### src/rtl/lsu_pkg.sv
// Shared types and helpers for the load/store unit: FSM states, RV32I size codes,
// byte-enable size masks and the request legality check.
package lsu_pkg;

    typedef enum logic [1:0] {
        IDLE,
        ACCESS,
        RESP
    } lsu_state_t;

    typedef enum logic [2:0] {
        LB  = 3'd0,
        LH  = 3'd1,
        LW  = 3'd2,
        LBU = 3'd4,
        LHU = 3'd5
    } load_funct3_t;

    typedef enum logic [2:0] {
        SB = 3'd0,
        SH = 3'd1,
        SW = 3'd2
    } store_funct3_t;

    localparam logic [3:0] MASK_BYTE = 4'b0001;
    localparam logic [3:0] MASK_HALF = 4'b0011;
    localparam logic [3:0] MASK_WORD = 4'b1111;

    // funct3[1:0] encodes the access size for both loads and stores.
    function automatic logic [3:0] size_mask(input logic [2:0] funct3);
        logic [3:0] mask;
        case (funct3[1:0])
            2'd0:    mask = MASK_BYTE;
            2'd1:    mask = MASK_HALF;
            default: mask = MASK_WORD;
        endcase
        return mask;
    endfunction

    function automatic logic req_error(input logic       we,
                                       input logic [2:0] funct3,
                                       input logic [1:0] addr_lo);
        logic illegal;
        logic misaligned;
        illegal = 1'b0;
        if (we) begin
            case (funct3)
                SB, SH, SW: illegal = 1'b0;
                default:    illegal = 1'b1;
            endcase
        end else begin
            case (funct3)
                LB, LH, LW, LBU, LHU: illegal = 1'b0;
                default:              illegal = 1'b1;
            endcase
        end
        case (funct3[1:0])
            2'd1:    misaligned = addr_lo[0];
            2'd2:    misaligned = (addr_lo != 2'b00);
            default: misaligned = 1'b0;
        endcase
        return illegal | misaligned;
    endfunction

endpackage

### src/rtl/lsu_load_align.sv
// Picks the addressed byte/halfword out of a little-endian memory word and
// sign- or zero-extends it according to the load funct3.
module lsu_load_align
    import lsu_pkg::*;
(
    input  logic [31:0] rd_data,
    input  logic [1:0]  addr,
    input  logic [2:0]  funct3,
    output logic [31:0] rdata
);

    logic [31:0] shifted;

    assign shifted = rd_data >> {addr, 3'b000};

    always_comb begin
        rdata = '0;
        case (funct3)
            LB:      rdata = {{24{shifted[7]}}, shifted[7:0]};
            LH:      rdata = {{16{shifted[15]}}, shifted[15:0]};
            LW:      rdata = shifted;
            LBU:     rdata = {24'h000000, shifted[7:0]};
            LHU:     rdata = {16'h0000, shifted[15:0]};
            default: rdata = '0;
        endcase
    end

endmodule

### src/rtl/load_store_unit.sv
// Single-outstanding RV32I load/store unit: request handshake, one memory
// access cycle, then a held response until the consumer takes it.
module load_store_unit
    import lsu_pkg::*;
#(
    parameter int ADDR_WIDTH = 32,
    parameter int DATA_WIDTH = 32
) (
    input  logic                  clk,
    input  logic                  rst_n,
    input  logic                  req_valid,
    output logic                  req_ready,
    input  logic                  req_we,
    input  logic [2:0]            req_funct3,
    input  logic [ADDR_WIDTH-1:0] req_addr,
    input  logic [DATA_WIDTH-1:0] req_wdata,
    output logic                  resp_valid,
    input  logic                  resp_ready,
    output logic [DATA_WIDTH-1:0] resp_rdata,
    output logic                  resp_err,
    output logic [ADDR_WIDTH-1:0] mem_addr,
    output logic                  mem_wr_en,
    output logic [DATA_WIDTH-1:0] mem_wr_data,
    output logic [3:0]            mem_byte_en,
    input  logic [DATA_WIDTH-1:0] mem_rd_data
);

    lsu_state_t state;
    lsu_state_t state_next;

    logic                  we_q;
    logic [2:0]            funct3_q;
    logic [ADDR_WIDTH-1:0] addr_q;
    logic [DATA_WIDTH-1:0] wdata_q;
    logic [DATA_WIDTH-1:0] rdata_q;
    logic                  err_q;

    logic                  req_fire;
    logic                  req_err;
    logic [DATA_WIDTH-1:0] load_data;

    assign req_fire = req_valid && req_ready;
    assign req_err  = req_error(req_we, req_funct3, req_addr[1:0]);

    always_ff @(posedge clk or negedge rst_n) begin
        if (!rst_n) begin
            state <= IDLE;
        end else begin
            state <= state_next;
        end
    end

    // Errors skip the memory cycle entirely so nothing can be written for them.
    always_comb begin
        state_next = state;
        case (state)
            IDLE:    if (req_fire) state_next = req_err ? RESP : ACCESS;
            ACCESS:  state_next = RESP;
            RESP:    if (resp_ready) state_next = IDLE;
            default: state_next = IDLE;
        endcase
    end

    always_comb begin
        req_ready   = (state == IDLE);
        resp_valid  = (state == RESP);
        mem_wr_en   = (state == ACCESS) && we_q;
        mem_byte_en = (state == ACCESS) ? (size_mask(funct3_q) << addr_q[1:0]) : 4'b0000;
    end

    // Request fields only change on acceptance, so the response stays stable in RESP.
    always_ff @(posedge clk or negedge rst_n) begin
        if (!rst_n) begin
            we_q     <= 1'b0;
            funct3_q <= '0;
            addr_q   <= '0;
            wdata_q  <= '0;
            rdata_q  <= '0;
            err_q    <= 1'b0;
        end else begin
            if (req_fire) begin
                we_q     <= req_we;
                funct3_q <= req_funct3;
                addr_q   <= req_addr;
                wdata_q  <= req_wdata;
                err_q    <= req_err;
                rdata_q  <= '0;
            end
            if (state == ACCESS && !we_q) begin
                rdata_q <= load_data;
            end
        end
    end

    lsu_load_align u_load_align (
        .rd_data (mem_rd_data),
        .addr    (addr_q[1:0]),
        .funct3  (funct3_q),
        .rdata   (load_data)
    );

    assign mem_addr    = {addr_q[ADDR_WIDTH-1:2], 2'b00};
    assign mem_wr_data = wdata_q << {addr_q[1:0], 3'b000};
    assign resp_rdata  = rdata_q;
    assign resp_err    = err_q;

endmodule
### config.mk
export PLATFORM = ihp-sg13g2
export DESIGN_NAME = load_store_unit
export DESIGN_NICKNAME = d
export VERILOG_FILES = /design/src/rtl/lsu_pkg.sv /design/src/rtl/lsu_load_align.sv /design/src/rtl/load_store_unit.sv
export SDC_FILE = /design/constraint.sdc
export NUM_CORES = 1
export LEC_CHECK = 0
export BUFFER_PORTS_ARGS = -buffer_cell sg13g2_buf_4
export CELL_PAD_IN_SITES_DETAIL_PLACEMENT = 0
export CELL_PAD_IN_SITES_GLOBAL_PLACEMENT = 1
export CORE_ASPECT_RATIO = 1.75
export CORE_MARGIN = 24
export CORE_UTILIZATION = 41
export DETAILED_ROUTE_END_ITERATION = 10
export HOLD_SLACK_MARGIN = 0.02
export PLACE_DENSITY_LB_ADDON = 0.1
export SLEW_MARGIN = 20
export SYNTH_ARGS = -nofsm -noshare
export SYNTH_HDL_FRONTEND = slang
export SYNTH_SLANG_ARGS = --single-unit
export TNS_END_PERCENT = 100
### constraint.sdc
create_clock -name clk -period 1.3 [get_ports clk]
set_input_delay 0.13 -clock clk [delete_from_list [all_inputs] [get_ports clk]]
set_output_delay 0.13 -clock clk [all_outputs]
set_load 0.01 [all_outputs]
# --- Yosys cells after proc, flatten, opt, wreduce, memory -nomap -nowiden ---
# Index checks and enable logic that the tools add are counted.
totals:
  register_bits: 103
  inputBits: 104
  out_inout_bits: 104
  wordCells: 52
classes:
  n_eq_ne: 15
  n_shift: 3
  muxes: 13
  n_bitwise: 1
  reduce_logical: 13
op_table:
  columns: ["operator", "count"]
  rows:
  - ["32-bit case mux with 5 select lines", 1]
  - ["32-bit two-way mux", 2]
  - ["32-bit by 5-bit left shift with 32-bit output", 1]
  - ["32-bit by 5-bit right shift with 32-bit output", 1]
  - ["3-bit equality test (second input constant)", 4]
  - ["4-bit case mux with 2 select lines", 1]
  - ["2-bit by 1-bit equality test with 1-bit output (second input constant)", 3]
  - ["3-bit by 1-bit equality test with 1-bit output (second input constant)", 2]
  - ["3-bit by 2-bit equality test with 1-bit output (second input constant)", 2]
  - ["3-bit zero test", 2]
  - ["2-bit two-way mux", 3]
  - ["2-bit case mux with 3 select lines", 1]
  - ["5-bit OR reduction", 1]
  - ["2-bit equality test (second input constant)", 2]
  - ["2-bit zero test", 2]
  - ["4-bit two-way mux", 1]
  - ["2-bit by 1-bit inequality test with 1-bit output (second input constant)", 2]
  - ["2-bit nonzero test", 2]
  - ["4-bit by 2-bit left shift with 4-bit output", 1]
  - ["1-bit logical AND", 3]
  - ["1-bit two-way mux", 3]
  - ["3-bit OR reduction", 1]
  - ["1-bit case mux with 2 select lines", 1]
  - ["2-bit AND reduction", 1]
  - ["2 further kinds", 2]

# --- Longest topological paths before layout ---
# Gate-level depths: netlist (run 1).
logic_depth:
  depth_word: 8
  mapped_depth: 8

# --- Cells and area by module ---
# From an unflattened synthesis (run 1), not the netlist that was laid out.
hier_totals:
  hier_cells: 526
  area_unflattened_um2: 10276.2
modules_own_cells:
  columns: ["module", "instances", "cells_per_inst", "area_per_inst_um2", "seq_area_each_um2"]
  rows:
  - ["load_store_unit", 1, 402, 8865.1, 5045.8]
  - ["lsu_load_align", 1, 124, 1411.1, 0.0]

# --- Worst setup path before layout (run 1) ---
# Ideal clock, no wire load.
synth_path:
  path_type: "reg2reg"
  startpoint: "register addr_q[1]"
  endpoint: "register rdata_q[30], in the netlist resp_rdata[30]"
  t_arrival_ns: 0.864
  t_required_ns: 1.169
  slack_ns: 0.306
  path_stages_with_launch: 8
  n_path_buf: 3
  period_less_slack_ns: 0.994
  path_cell_list: "dfrbpq_1 -> buf_8 -> mux2_2 -> nand4_1 -> and4_1 -> buf_8 -> buf_16 -> a22oi_1"
synth_between:
  elab_chain_cells: 3
synth_rtl:
  columns: ["item", "line", "text"]
  rows:
  - ["from (decl)", "load_store_unit.sv:33", "logic [ADDR_WIDTH-1:0] addr_q;"]
  - ["from (signal assigned)", "load_store_unit.sv:84", "addr_q <= req_addr;"]
  - ["32-bit by 5-bit right shift with 32-bit output", "lsu_load_align.sv:14", "assign shifted = rd_data >> {addr, 3'b000};"]
  - ["32-bit case mux with 5 select lines", "lsu_load_align.sv:18", "case (funct3)"]
  - ["32-bit two-way mux", "load_store_unit.sv:89", "if (state == ACCESS && !we_q) begin"]
  - ["to (signal assigned)", "load_store_unit.sv:90", "rdata_q <= load_data;"]
  - ["to (decl)", "load_store_unit.sv:35", "logic [DATA_WIDTH-1:0] rdata_q;"]
# Every way passes these cells.
# A chain may end at the register's enable or synchronous reset.

# --- Worst setup path after layout (run 1) ---
layout_path:
  startpoint: "register addr_q[1]"
  endpoint: "output mem_wr_data[24]"
layout_between:
  elab_chain_cells: 1
layout_rtl:
  columns: ["item", "line", "text"]
  rows:
  - ["32-bit by 5-bit left shift with 32-bit output", "load_store_unit.sv:103", "assign mem_wr_data = wdata_q << {addr_q[1:0], 3'b000};"]
  - ["to (decl)", "load_store_unit.sv:23", "output logic [DATA_WIDTH-1:0] mem_wr_data,"]
# Every way passes these cells.

==> impl_metrics.json, run 1 <==
{
  "clk_latency_ns": 0.30,
  "clock-sinks": 103,
  "portBuffers": 205,
  "crit_required_ns": 1.17,
  "cap_violations": 0,
  "overflow": 0,
  "tightestPinTransition_ns": 0.322,
  "start_util_pct": 41.8,
  "die_w_um": 164,
  "setup_ws_ns": 0.0387,
  "ff_latch_area_sq_um": 5050,
  "vias": 4757,
  "period_needed_ns": 1.26,
  "numCtsBuffers": 17,
  "yosys_register_bits": 103,
  "synthCells": 506,
  "violations": "fanout limit",
  "drive_above_1_share_pct": 34.2,
  "post-route-util_pct": 63.8,
  "coreArea_sq_um": 23300,
  "antenna_found_initial": 0,
  "synth_area_leaders": "dfrbpq_1 (52%), mux2_1 (20%), nand2_1 (4.6%)",
  "num-fill-cells": 1092,
  "synth.largest_area_cell": "dfrbpq_1",
  "die_h_um": 252,
  "cts_buffer_depth": 2,
  "drc": 0,
  "synth_ff_type": "dfrbpq_1",
  "n_antenna_cell": 0,
  "critical_path_class": "reg2out",
  "synth.most_common_cell": "mux2_1",
  "fin_nets": 909,
  "multi_input_area_sq_um": 3980,
  "crit_fanout": 8,
  "dp_hpwl_mm": 21.9,
  "gp_congestion": 0.583,
  "firstDrtPassIters": 4,
  "leakage_nw": 687,
  "synth_area_per_cell_sq_um": 19.2,
  "irDropWorstVdd_mv": 15.9,
  "cts_tree": "done",
  "grt_max_degree": 17,
  "ys_warn_count": 1,
  "yosysUniqueCellTypes": 31,
  "drtAntennaViolNets": 0,
  "power_per_cell_area_nw_per_um2": 1070,
  "clock_skew_ns": 0.00369,
  "reg2reg_slack_ns": 0.07,
  "wirelength_mm": 27.0,
  "drv_slew": 0,
  "dp_slack_ns": 0.0866,
  "grt_pass1_wl_mm": 39.5,
  "dieArea_sq_um": 41400,
  "ios": 208,
  "grt_use_total_pct": 8.87,
  "first_iter_violations": 272,
  "fin_crit_sh_pct": 97.0,
  "rsz0062_at_grt": "yes",
  "area_growth_pct": 52.8,
  "grt_pass1_vias": 5142,
  "setup_viol": 0,
  "relSlewSlack_pct": 87.2,
  "cp.arrival_ns": 1.13,
  "cp-start-kind": "register",
  "taps": 0,
  "yosysTopAreaCellShare_pct": 51.9,
  "ys_top_cells_by_count": "mux2_1 (108), dfrbpq_1 (103), nand2_1 (61)",
  "min_path_type": "in2reg",
  "fanout_violations": 1,
  "total_power_mw": 15.9,
  "outcome": "finished, violations left",
  "setup.worst_path.end_class": "output port",
  "std_cell_rows": 53,
  "wl_per_cell_um": 33.2,
  "timing.fmax_mhz": 793,
  "syn-cell-area_sq_um": 9720,
  "via_per_inst": 5.86,
  "final_hold_viol_count": 0,
  "yosysSeqAreaShare_pct": 51.9,
  "htree_levels": 4,
  "root_buffer": "buf_8",
  "path_clk_slew_ns": 0.03
}
==> path summary, 6_finish.rpt <==
kind	from	to	cells after the start
worst max register to register	addr_q[1]	resp_rdata[31]	6
max in group asynchronous	rst_n	resp_rdata[11]	3
worst min register to register	resp_rdata[1]	resp_rdata[1]	2
worst max-delay path	addr_q[1]	mem_wr_data[24]	7
worst min-delay path	req_addr[1]	addr_q[1]	2
min in group asynchronous	rst_n	wdata_q[28]	1
==> critical path: stages (launching register included) <==
cell,delay (ns)
dfrbpq_2,0.19
buf_8,0.08
buf_16,0.08
buf_4,0.10
mux2_1,0.14
nand2_1,0.06
o21ai_1,0.06
buf_4,0.13
==> cell usage in the layout, fill, tap and decap left out, types with 2 or more instances in the layout <==
cell and n:
o21ai_1 34, a21oi_2 8, buf_2 14, a21oi_1 19, buf_8 12, nor2_2 3
nand2_1 60, inv_1 18, tielo 2, buf_16 19, buf_4 207, nor2b_2 7
or2_1 9, dfrbpq_1 101, a221oi_1 2, nand2b_1 3, a22oi_1 33, nand4_1 4
nor3_1 2, dfrbpq_2 2, nor2_1 7, and2_1 9, buf_1 49, nor2b_1 6
mux2_1 108, dlygate4sd3_1 65
==> layout make-up <==
cell class	count	share of cell area (%)
Sequential cell	103	34.0
Timing Repair Buffer	349	33.3
Multi-Input combinational cell	322	26.8
Clock buffer	17	5.05
Inverter	10	0.379
Clock inverter	9	0.330
Tie cell	2	0.0978
==> stage by stage <==
stage	hold WS, ns	std cells	TNS (ns)	cell area (sq um)
3_3_place_gp	0.278	715	0	12600
2_1_floorplan	0.227	507	0	9720
4_1_cts	0.0264	806	-0.00759	14600
3_5_place_dp	0.278	715	0	12600
6_report	0.0457	812	0	14800
5_1_grt	0.0218	812	-0.552	14800
==> report_power, final <==
part	switching, mW	internal (mW)
clock	0.962	1.86
combinational	2.62	3.72
sequential	0.650	6.04
==> sequential cells by signal (all words and copies together) (netlist names) <==
register,flops
resp_err,1
addr_q,32
wdata_q,32
resp_rdata,32
funct3_q,3
we_q,1
state,2
==> routing by layer <==
metal	up-vias	track usage (%)	wire [um]
Metal2	2201	22.3	14000
Metal3	123	14.1	12300
Metal5	-	0	62
Metal4	14	0	649
Metal1	2419	-	-
==> cell families after synthesis <==
group / Yosys count / share of synthesized area [%]
AO/OA/AOI/OAI: 96 / 9.68
buffers and inverters: 80 / 7.73
flip-flops: 103 / 51.9
multiplexers: 109 / 20.4
other: 1 / 0.0747
AND/OR/NAND/NOR: 117 / 10.2
==> repair_timing <==
| action | 4_1_cts | 5_1_grt |
|---|---|---|
| hold endpoints to repair | 63 | 2 |
| cloned | 0 | 0 |
| setup endpoints to repair | 35 | 26 |
| pin swaps | 4 | 9 |
| setup buffers | 2 | 4 |
| gates resized for setup | 26 | 25 |
| hold buffers | 63 | 2 |
(Power assumes the default switching activity.)
==> run 2: changes to the inputs <==
==> constraint.sdc (replaced) <==
create_clock -name clk -period 1.3 [get_ports clk]
set_input_delay 0.195 -clock clk [delete_from_list [all_inputs] [get_ports clk]]
set_output_delay 0.195 -clock clk [all_outputs]
set_load 0.01 [all_outputs]
==> impl_metrics.json, run 2 (same netlist as run 1, synthesis figures left out) <==
{
  "rsz0062_at_grt": "yes",
  "taps": 0,
  "root_buffer": "buf_8",
  "critical_path_class": "reg2out",
  "cp-start-kind": "register",
  "fin_nets": 842,
  "grt_util_metal3_pct": 14.0,
  "antenna_found_initial": 0,
  "drive_above_1_share_pct": 38.1,
  "drtAntennaViolNets": 0,
  "irDropWorstVdd_mv": 17.4,
  "total_power_mw": 15.6,
  "first_iter_violations": 250,
  "hold_end": "addr_q[23]",
  "gp_congestion": 0.587,
  "dp_hpwl_mm": 21.6,
  "fin_hold_ws_ns": 0.0834,
  "coreArea_sq_um": 23300,
  "firstDrtPassIters": 4,
  "vias": 4422,
  "tightestPinTransition_ns": 0.302,
  "n_antenna_cell": 0,
  "min_path_type": "in2reg",
  "clk_latency_ns": 0.30,
  "wl_metal2_mm": 13.4,
  "path_clk_slew_ns": 0.03,
  "grtUsagemetal4_pct": 0.153,
  "dieArea_sq_um": 41400,
  "wl_metal4_um": 291,
  "use_metal2_pct": 20.8,
  "busiest_layer": "Metal2",
  "drc": 0,
  "clock_skew_ns": 0.00435,
  "wl_per_cell_um": 35.0,
  "violations": "fanout limit",
  "tns_ns": 0,
  "hold_buffers": 0,
  "leakage_nw": 727,
  "die_h_um": 252,
  "htree_levels": 4,
  "rr_startpoint": "state[0]",
  "crit_fanout": 8,
  "grt_use_total_pct": 8.57,
  "cap_violations": 0,
  "reg2reg_slack_ns": 0.10,
  "final_cell_mix": "buf_4 (210), mux2_1 (108), dfrbpq_1 (101)",
  "area_growth_pct": 40.7,
  "outcome": "finished, violations left",
  "std_cell_rows": 53,
  "overflow": 0,
  "cts_buffer_depth": 2,
  "fanout_violations": 1,
  "final_common_cell": "buf_4",
  "period_needed_ns": 1.28,
  "ios": 208,
  "start_util_pct": 41.8,
  "grt_max_degree": 17,
  "power_per_cell_area_nw_per_um2": 1140,
  "rr_endpoint": "resp_rdata[5]",
  "cts_tree": "done",
  "grt_pass1_vias": 4849,
  "via_per_inst": 5.94,
  "crit_required_ns": 1.11,
  "fin_crit_sh_pct": 98.2,
  "numCtsBuffers": 17,
  "die_w_um": 164,
  "fin_area_sq_um": 13700,
  "wirelength_mm": 26.0,
  "worstHoldStart": "req_addr[23]",
  "wl_metal3_mm": 12.3,
  "placed_area_sq_um": 12600,
  "cp.arrival_ns": 1.08,
  "setup.worst_path.end_class": "output port",
  "r2r_cells": 6,
  "portBuffers": 205,
  "setup_viol": 0,
  "timing.fmax_mhz": 783,
  "grt_pass1_wl_mm": 37.7,
  "relSlewSlack_pct": 87.9,
  "clock-sinks": 103,
  "drv_slew": 0,
  "final_hold_viol_count": 0,
  "hold_depth": 2
}
run 2: changes by cell type in the layout (fill, tap and decap cells not counted), sizes merged:
cell         before  now
buf             301  299
dlygate4sd3      65    0
run 2: layout make-up:
class | instances | area [sq um]
Inverter | 10 | 59.9
Timing Repair Buffer | 282 | 3740
Clock buffer | 17 | 749
Tie cell | 2 | 14.5
Fill cell | 1204 | 9600
Multi-Input combinational cell | 322 | 4010
Clock inverter | 9 | 49.0
Sequential cell | 103 | 5050
run 2: through the flow:
| step | util (%) | std cells | worst slack (ns) |
|---|---|---|---|
| 2_1_floorplan | - | 507 | 0.255 |
| 3_3_place_gp | 54.0 | 713 | 0.146 |
| 3_5_place_dp | 54.1 | 714 | 0.0777 |
| 4_1_cts | 57.8 | 741 | -0.0366 |
| 5_1_grt | 58.8 | 745 | -0.0502 |
| 6_report | 58.8 | 745 | 0.0234 |
run 2: power by group:
part | switching [mW] | internal (mW)
combinational | 2.52 | 3.47
clock | 0.986 | 1.86
sequential | 0.676 | 6.04
run 2: what timing repair did:
item	in CTS	in global routing
setup buffers	1	4
resized for setup	19	39
pin swaps	1	10
endpoints found under the setup margin	32	42
run 2: worst max-delay path: stages (launching register included):
cell and delay, ns:
dfrbpq_2 0.20, buf_8 0.09, buf_4 0.12, mux2_1 0.16, nand2_1 0.05, o21ai_1 0.07, buf_4 0.09
run 2: worst max-delay path by stage:
| stage | startpoint | end | depth (start not counted) |
|---|---|---|---|
| 2_1_floorplan | addr_q[1] | mem_wr_data[24] | 7 |
| 3_3_place_gp | state[0] | resp_rdata[5] | 6 |
| 3_5_place_dp | state[0] | wdata_q[9] | 6 |
| 4_1_cts | addr_q[0] | mem_byte_en[2] | 5 |
| 5_1_grt | addr_q[0] | mem_wr_data[22] | 5 |
| 6_report | addr_q[1] | mem_wr_data[30] | 6 |
run 2: routing by layer:
| layer | part of all wire [%] | vias to the layer above |
|---|---|---|
| Metal5 | 0.019 | - |
| Metal2 | 52 | 2071 |
| Metal4 | 1.1 | 2 |
| Metal3 | 47 | 59 |
| Metal1 | - | 2290 |
==> run 3: changes to the inputs <==
--- a/config.mk
+++ b/config.mk
@@ -5,13 +5,13 @@
 export SDC_FILE = /design/constraint.sdc
 export NUM_CORES = 1
 export LEC_CHECK = 0
-export BUFFER_PORTS_ARGS = -buffer_cell sg13g2_buf_4
 export CELL_PAD_IN_SITES_DETAIL_PLACEMENT = 0
 export CELL_PAD_IN_SITES_GLOBAL_PLACEMENT = 1
 export CORE_ASPECT_RATIO = 1.75
 export CORE_MARGIN = 24
 export CORE_UTILIZATION = 41
 export DETAILED_ROUTE_END_ITERATION = 10
+export DONT_BUFFER_PORTS = 1
 export HOLD_SLACK_MARGIN = 0.02
 export PLACE_DENSITY_LB_ADDON = 0.1
 export SLEW_MARGIN = 20
==> impl_metrics.json, run 3 (same netlist as run 1, synthesis figures left out) <==
{
  "wl_metal2_mm": 12.6,
  "clk_latency_ns": 0.30,
  "internal-power_mw": 10.1,
  "dieArea_sq_um": 41400,
  "setup.worst_path.end_class": "output port",
  "gp_congestion": 0.608,
  "wirelength_mm": 25.0,
  "timing.fmax_mhz": 807,
  "grt_pass1_vias": 4226,
  "drv_slew": 0,
  "cts_tree": "done",
  "path_clk_slew_ns": 0.03,
  "clock_skew_ns": 0.00513,
  "fanout_violations": 1,
  "power_frac_clock_pct": 20.4,
  "final_cell_mix": "mux2_1 (108), dfrbpq_1 (101), dlygate4sd3_1 (75)",
  "wl_metal4_um": 205,
  "seqPwrFrac_pct": 50.0,
  "reg2reg_slack_ns": 0.09,
  "rsz0062_at_grt": "yes",
  "fin_area_sq_um": 11800,
  "crit_fanout": 7,
  "grt_use_total_pct": 8.04,
  "drive_above_1_share_pct": 12.1,
  "crit_required_ns": 1.11,
  "swShare_pct": 27.4,
  "power_per_cell_area_nw_per_um2": 1180,
  "cp-start-kind": "register",
  "p_comb_share_pct": 29.7,
  "r2r_cells": 6,
  "coreArea_sq_um": 23300,
  "firstDrtPassIters": 4,
  "crit_start": "addr_q[1]",
  "n_antenna_cell": 0,
  "clock-sinks": 103,
  "portBuffers": 0,
  "cts_buffer_depth": 2,
  "post-route-util_pct": 50.6,
  "first_iter_violations": 148,
  "leakage_nw": 823,
  "drc": 0,
  "fin_crit_sh_pct": 95.3,
  "overflow": 0,
  "cap_violations": 0,
  "critical_path_class": "reg2out",
  "rr_startpoint": "addr_q[1]",
  "wl_per_cell_um": 41.3,
  "dp_hpwl_mm": 19.3,
  "grt_max_degree": 104,
  "outcome": "finished, violations left",
  "ios": 208,
  "final_hold_viol_count": 0,
  "placed_area_sq_um": 9540,
  "irDropWorstVdd_mv": 20.2,
  "rr_endpoint": "resp_rdata[22]",
  "relSlewSlack_pct": 87.2,
  "fin_nets": 702,
  "p_sw_mw": 3.80,
  "antenna_found_initial": 0,
  "taps": 0,
  "start_util_pct": 41.8,
  "die_h_um": 252,
  "min_path_type": "in2async",
  "setup_viol": 0,
  "drtAntennaViolNets": 0,
  "endpoint": "mem_byte_en[2]",
  "tightestPinTransition_ns": 0.320,
  "numCtsBuffers": 17,
  "violations": "fanout limit",
  "fin_cells": 605,
  "period_needed_ns": 1.24,
  "cp.arrival_ns": 1.04,
  "dp.cells": 498,
  "htree_levels": 4,
  "root_buffer": "buf_8",
  "vias": 3929,
  "via_per_inst": 6.49,
  "area_growth_pct": 21.3,
  "final_common_cell": "mux2_1",
  "grt_pass1_wl_mm": 34.9,
  "dr.max_layer_used": "Metal5",
  "total_power_mw": 13.9,
  "die_w_um": 164,
  "std_cell_rows": 53,
  "wl_metal3_mm": 12.1
}
[run 3: changes by cell type in the layout (fill, tap and decap cells not counted), sizes merged]
| cell | previous run | this run |
|---|---|---|
| buf | 299 | 84 |
| dlygate4sd3 | 0 | 75 |
[run 3: how the worst min path moves through the flow]
stage / to / slack, ns / cells after the start
floorplan: addr_q[0] / 0.29 / 0
global placement: wdata_q[23] / 0.31 / 1
detailed placement: wdata_q[23] / 0.31 / 1
CTS: funct3_q[1] / 0.02 / 1
global route: resp_rdata[24] / 0.04 / 2
finish: wdata_q[26] / 0.01 / 0
[run 3: power groups by stage]
| stage | Sequential, mW | Combinational [mW] | Clock [mW] |
|---|---|---|---|
| after floorplan | 6.46 | 3.42 | 0 |
| after global placement | 7.00 | 3.64 | 0 |
| after detailed placement | 6.99 | 3.69 | 0 |
| after CTS | 6.98 | 3.94 | 2.89 |
| after global routing | 7.09 | 4.49 | 2.98 |
| final | 6.94 | 4.12 | 2.83 |
[run 3: final cells by class]
type                            instances  area (sq um)
Clock buffer                           17           749
Clock inverter                          9          49.0
Fill cell                            1244         11500
Inverter                               10          56.2
Multi-Input combinational cell        322          3970
Sequential cell                       103          5050
Tie cell                                2          14.5
Timing Repair Buffer                  142          1900
[run 3: metal layers]
layer   track usage (%)  vias to the layer above
Metal1                -                     2003
Metal2             19.0                     1869
Metal3             13.6                       55
Metal4                0                        2
Metal5                0                        -
[run 3: worst max-delay path, stage by stage (launching register included)]
cell and delay, ns:
dfrbpq_2 0.22, buf_8 0.10, buf_4 0.10, nor2_1 0.04, a221oi_1 0.16, buf_2 0.13
[run 3: stage by stage]
| stage | worst slack [ns] | hold WS [ns] | setup TNS [ns] |
|---|---|---|---|
| after floorplan | 0.255 | 0.287 | 0 |
| after global placement | 0.129 | 0.309 | 0 |
| after detailed placement | 0.0789 | 0.308 | 0 |
| after CTS | 0.000848 | 0.0224 | 0 |
| after global routing | -0.0354 | 0.0419 | -0.189 |
| final | 0.0605 | 0.0149 | 0 |
[run 3: timing repair]
item,4_1_cts,5_1_grt
endpoints found under the hold margin,68,10
hold buffers,69,6
pin swaps,3,8
resized for setup,16,23
setup buffers,3,3
endpoints found under the setup margin,30,22
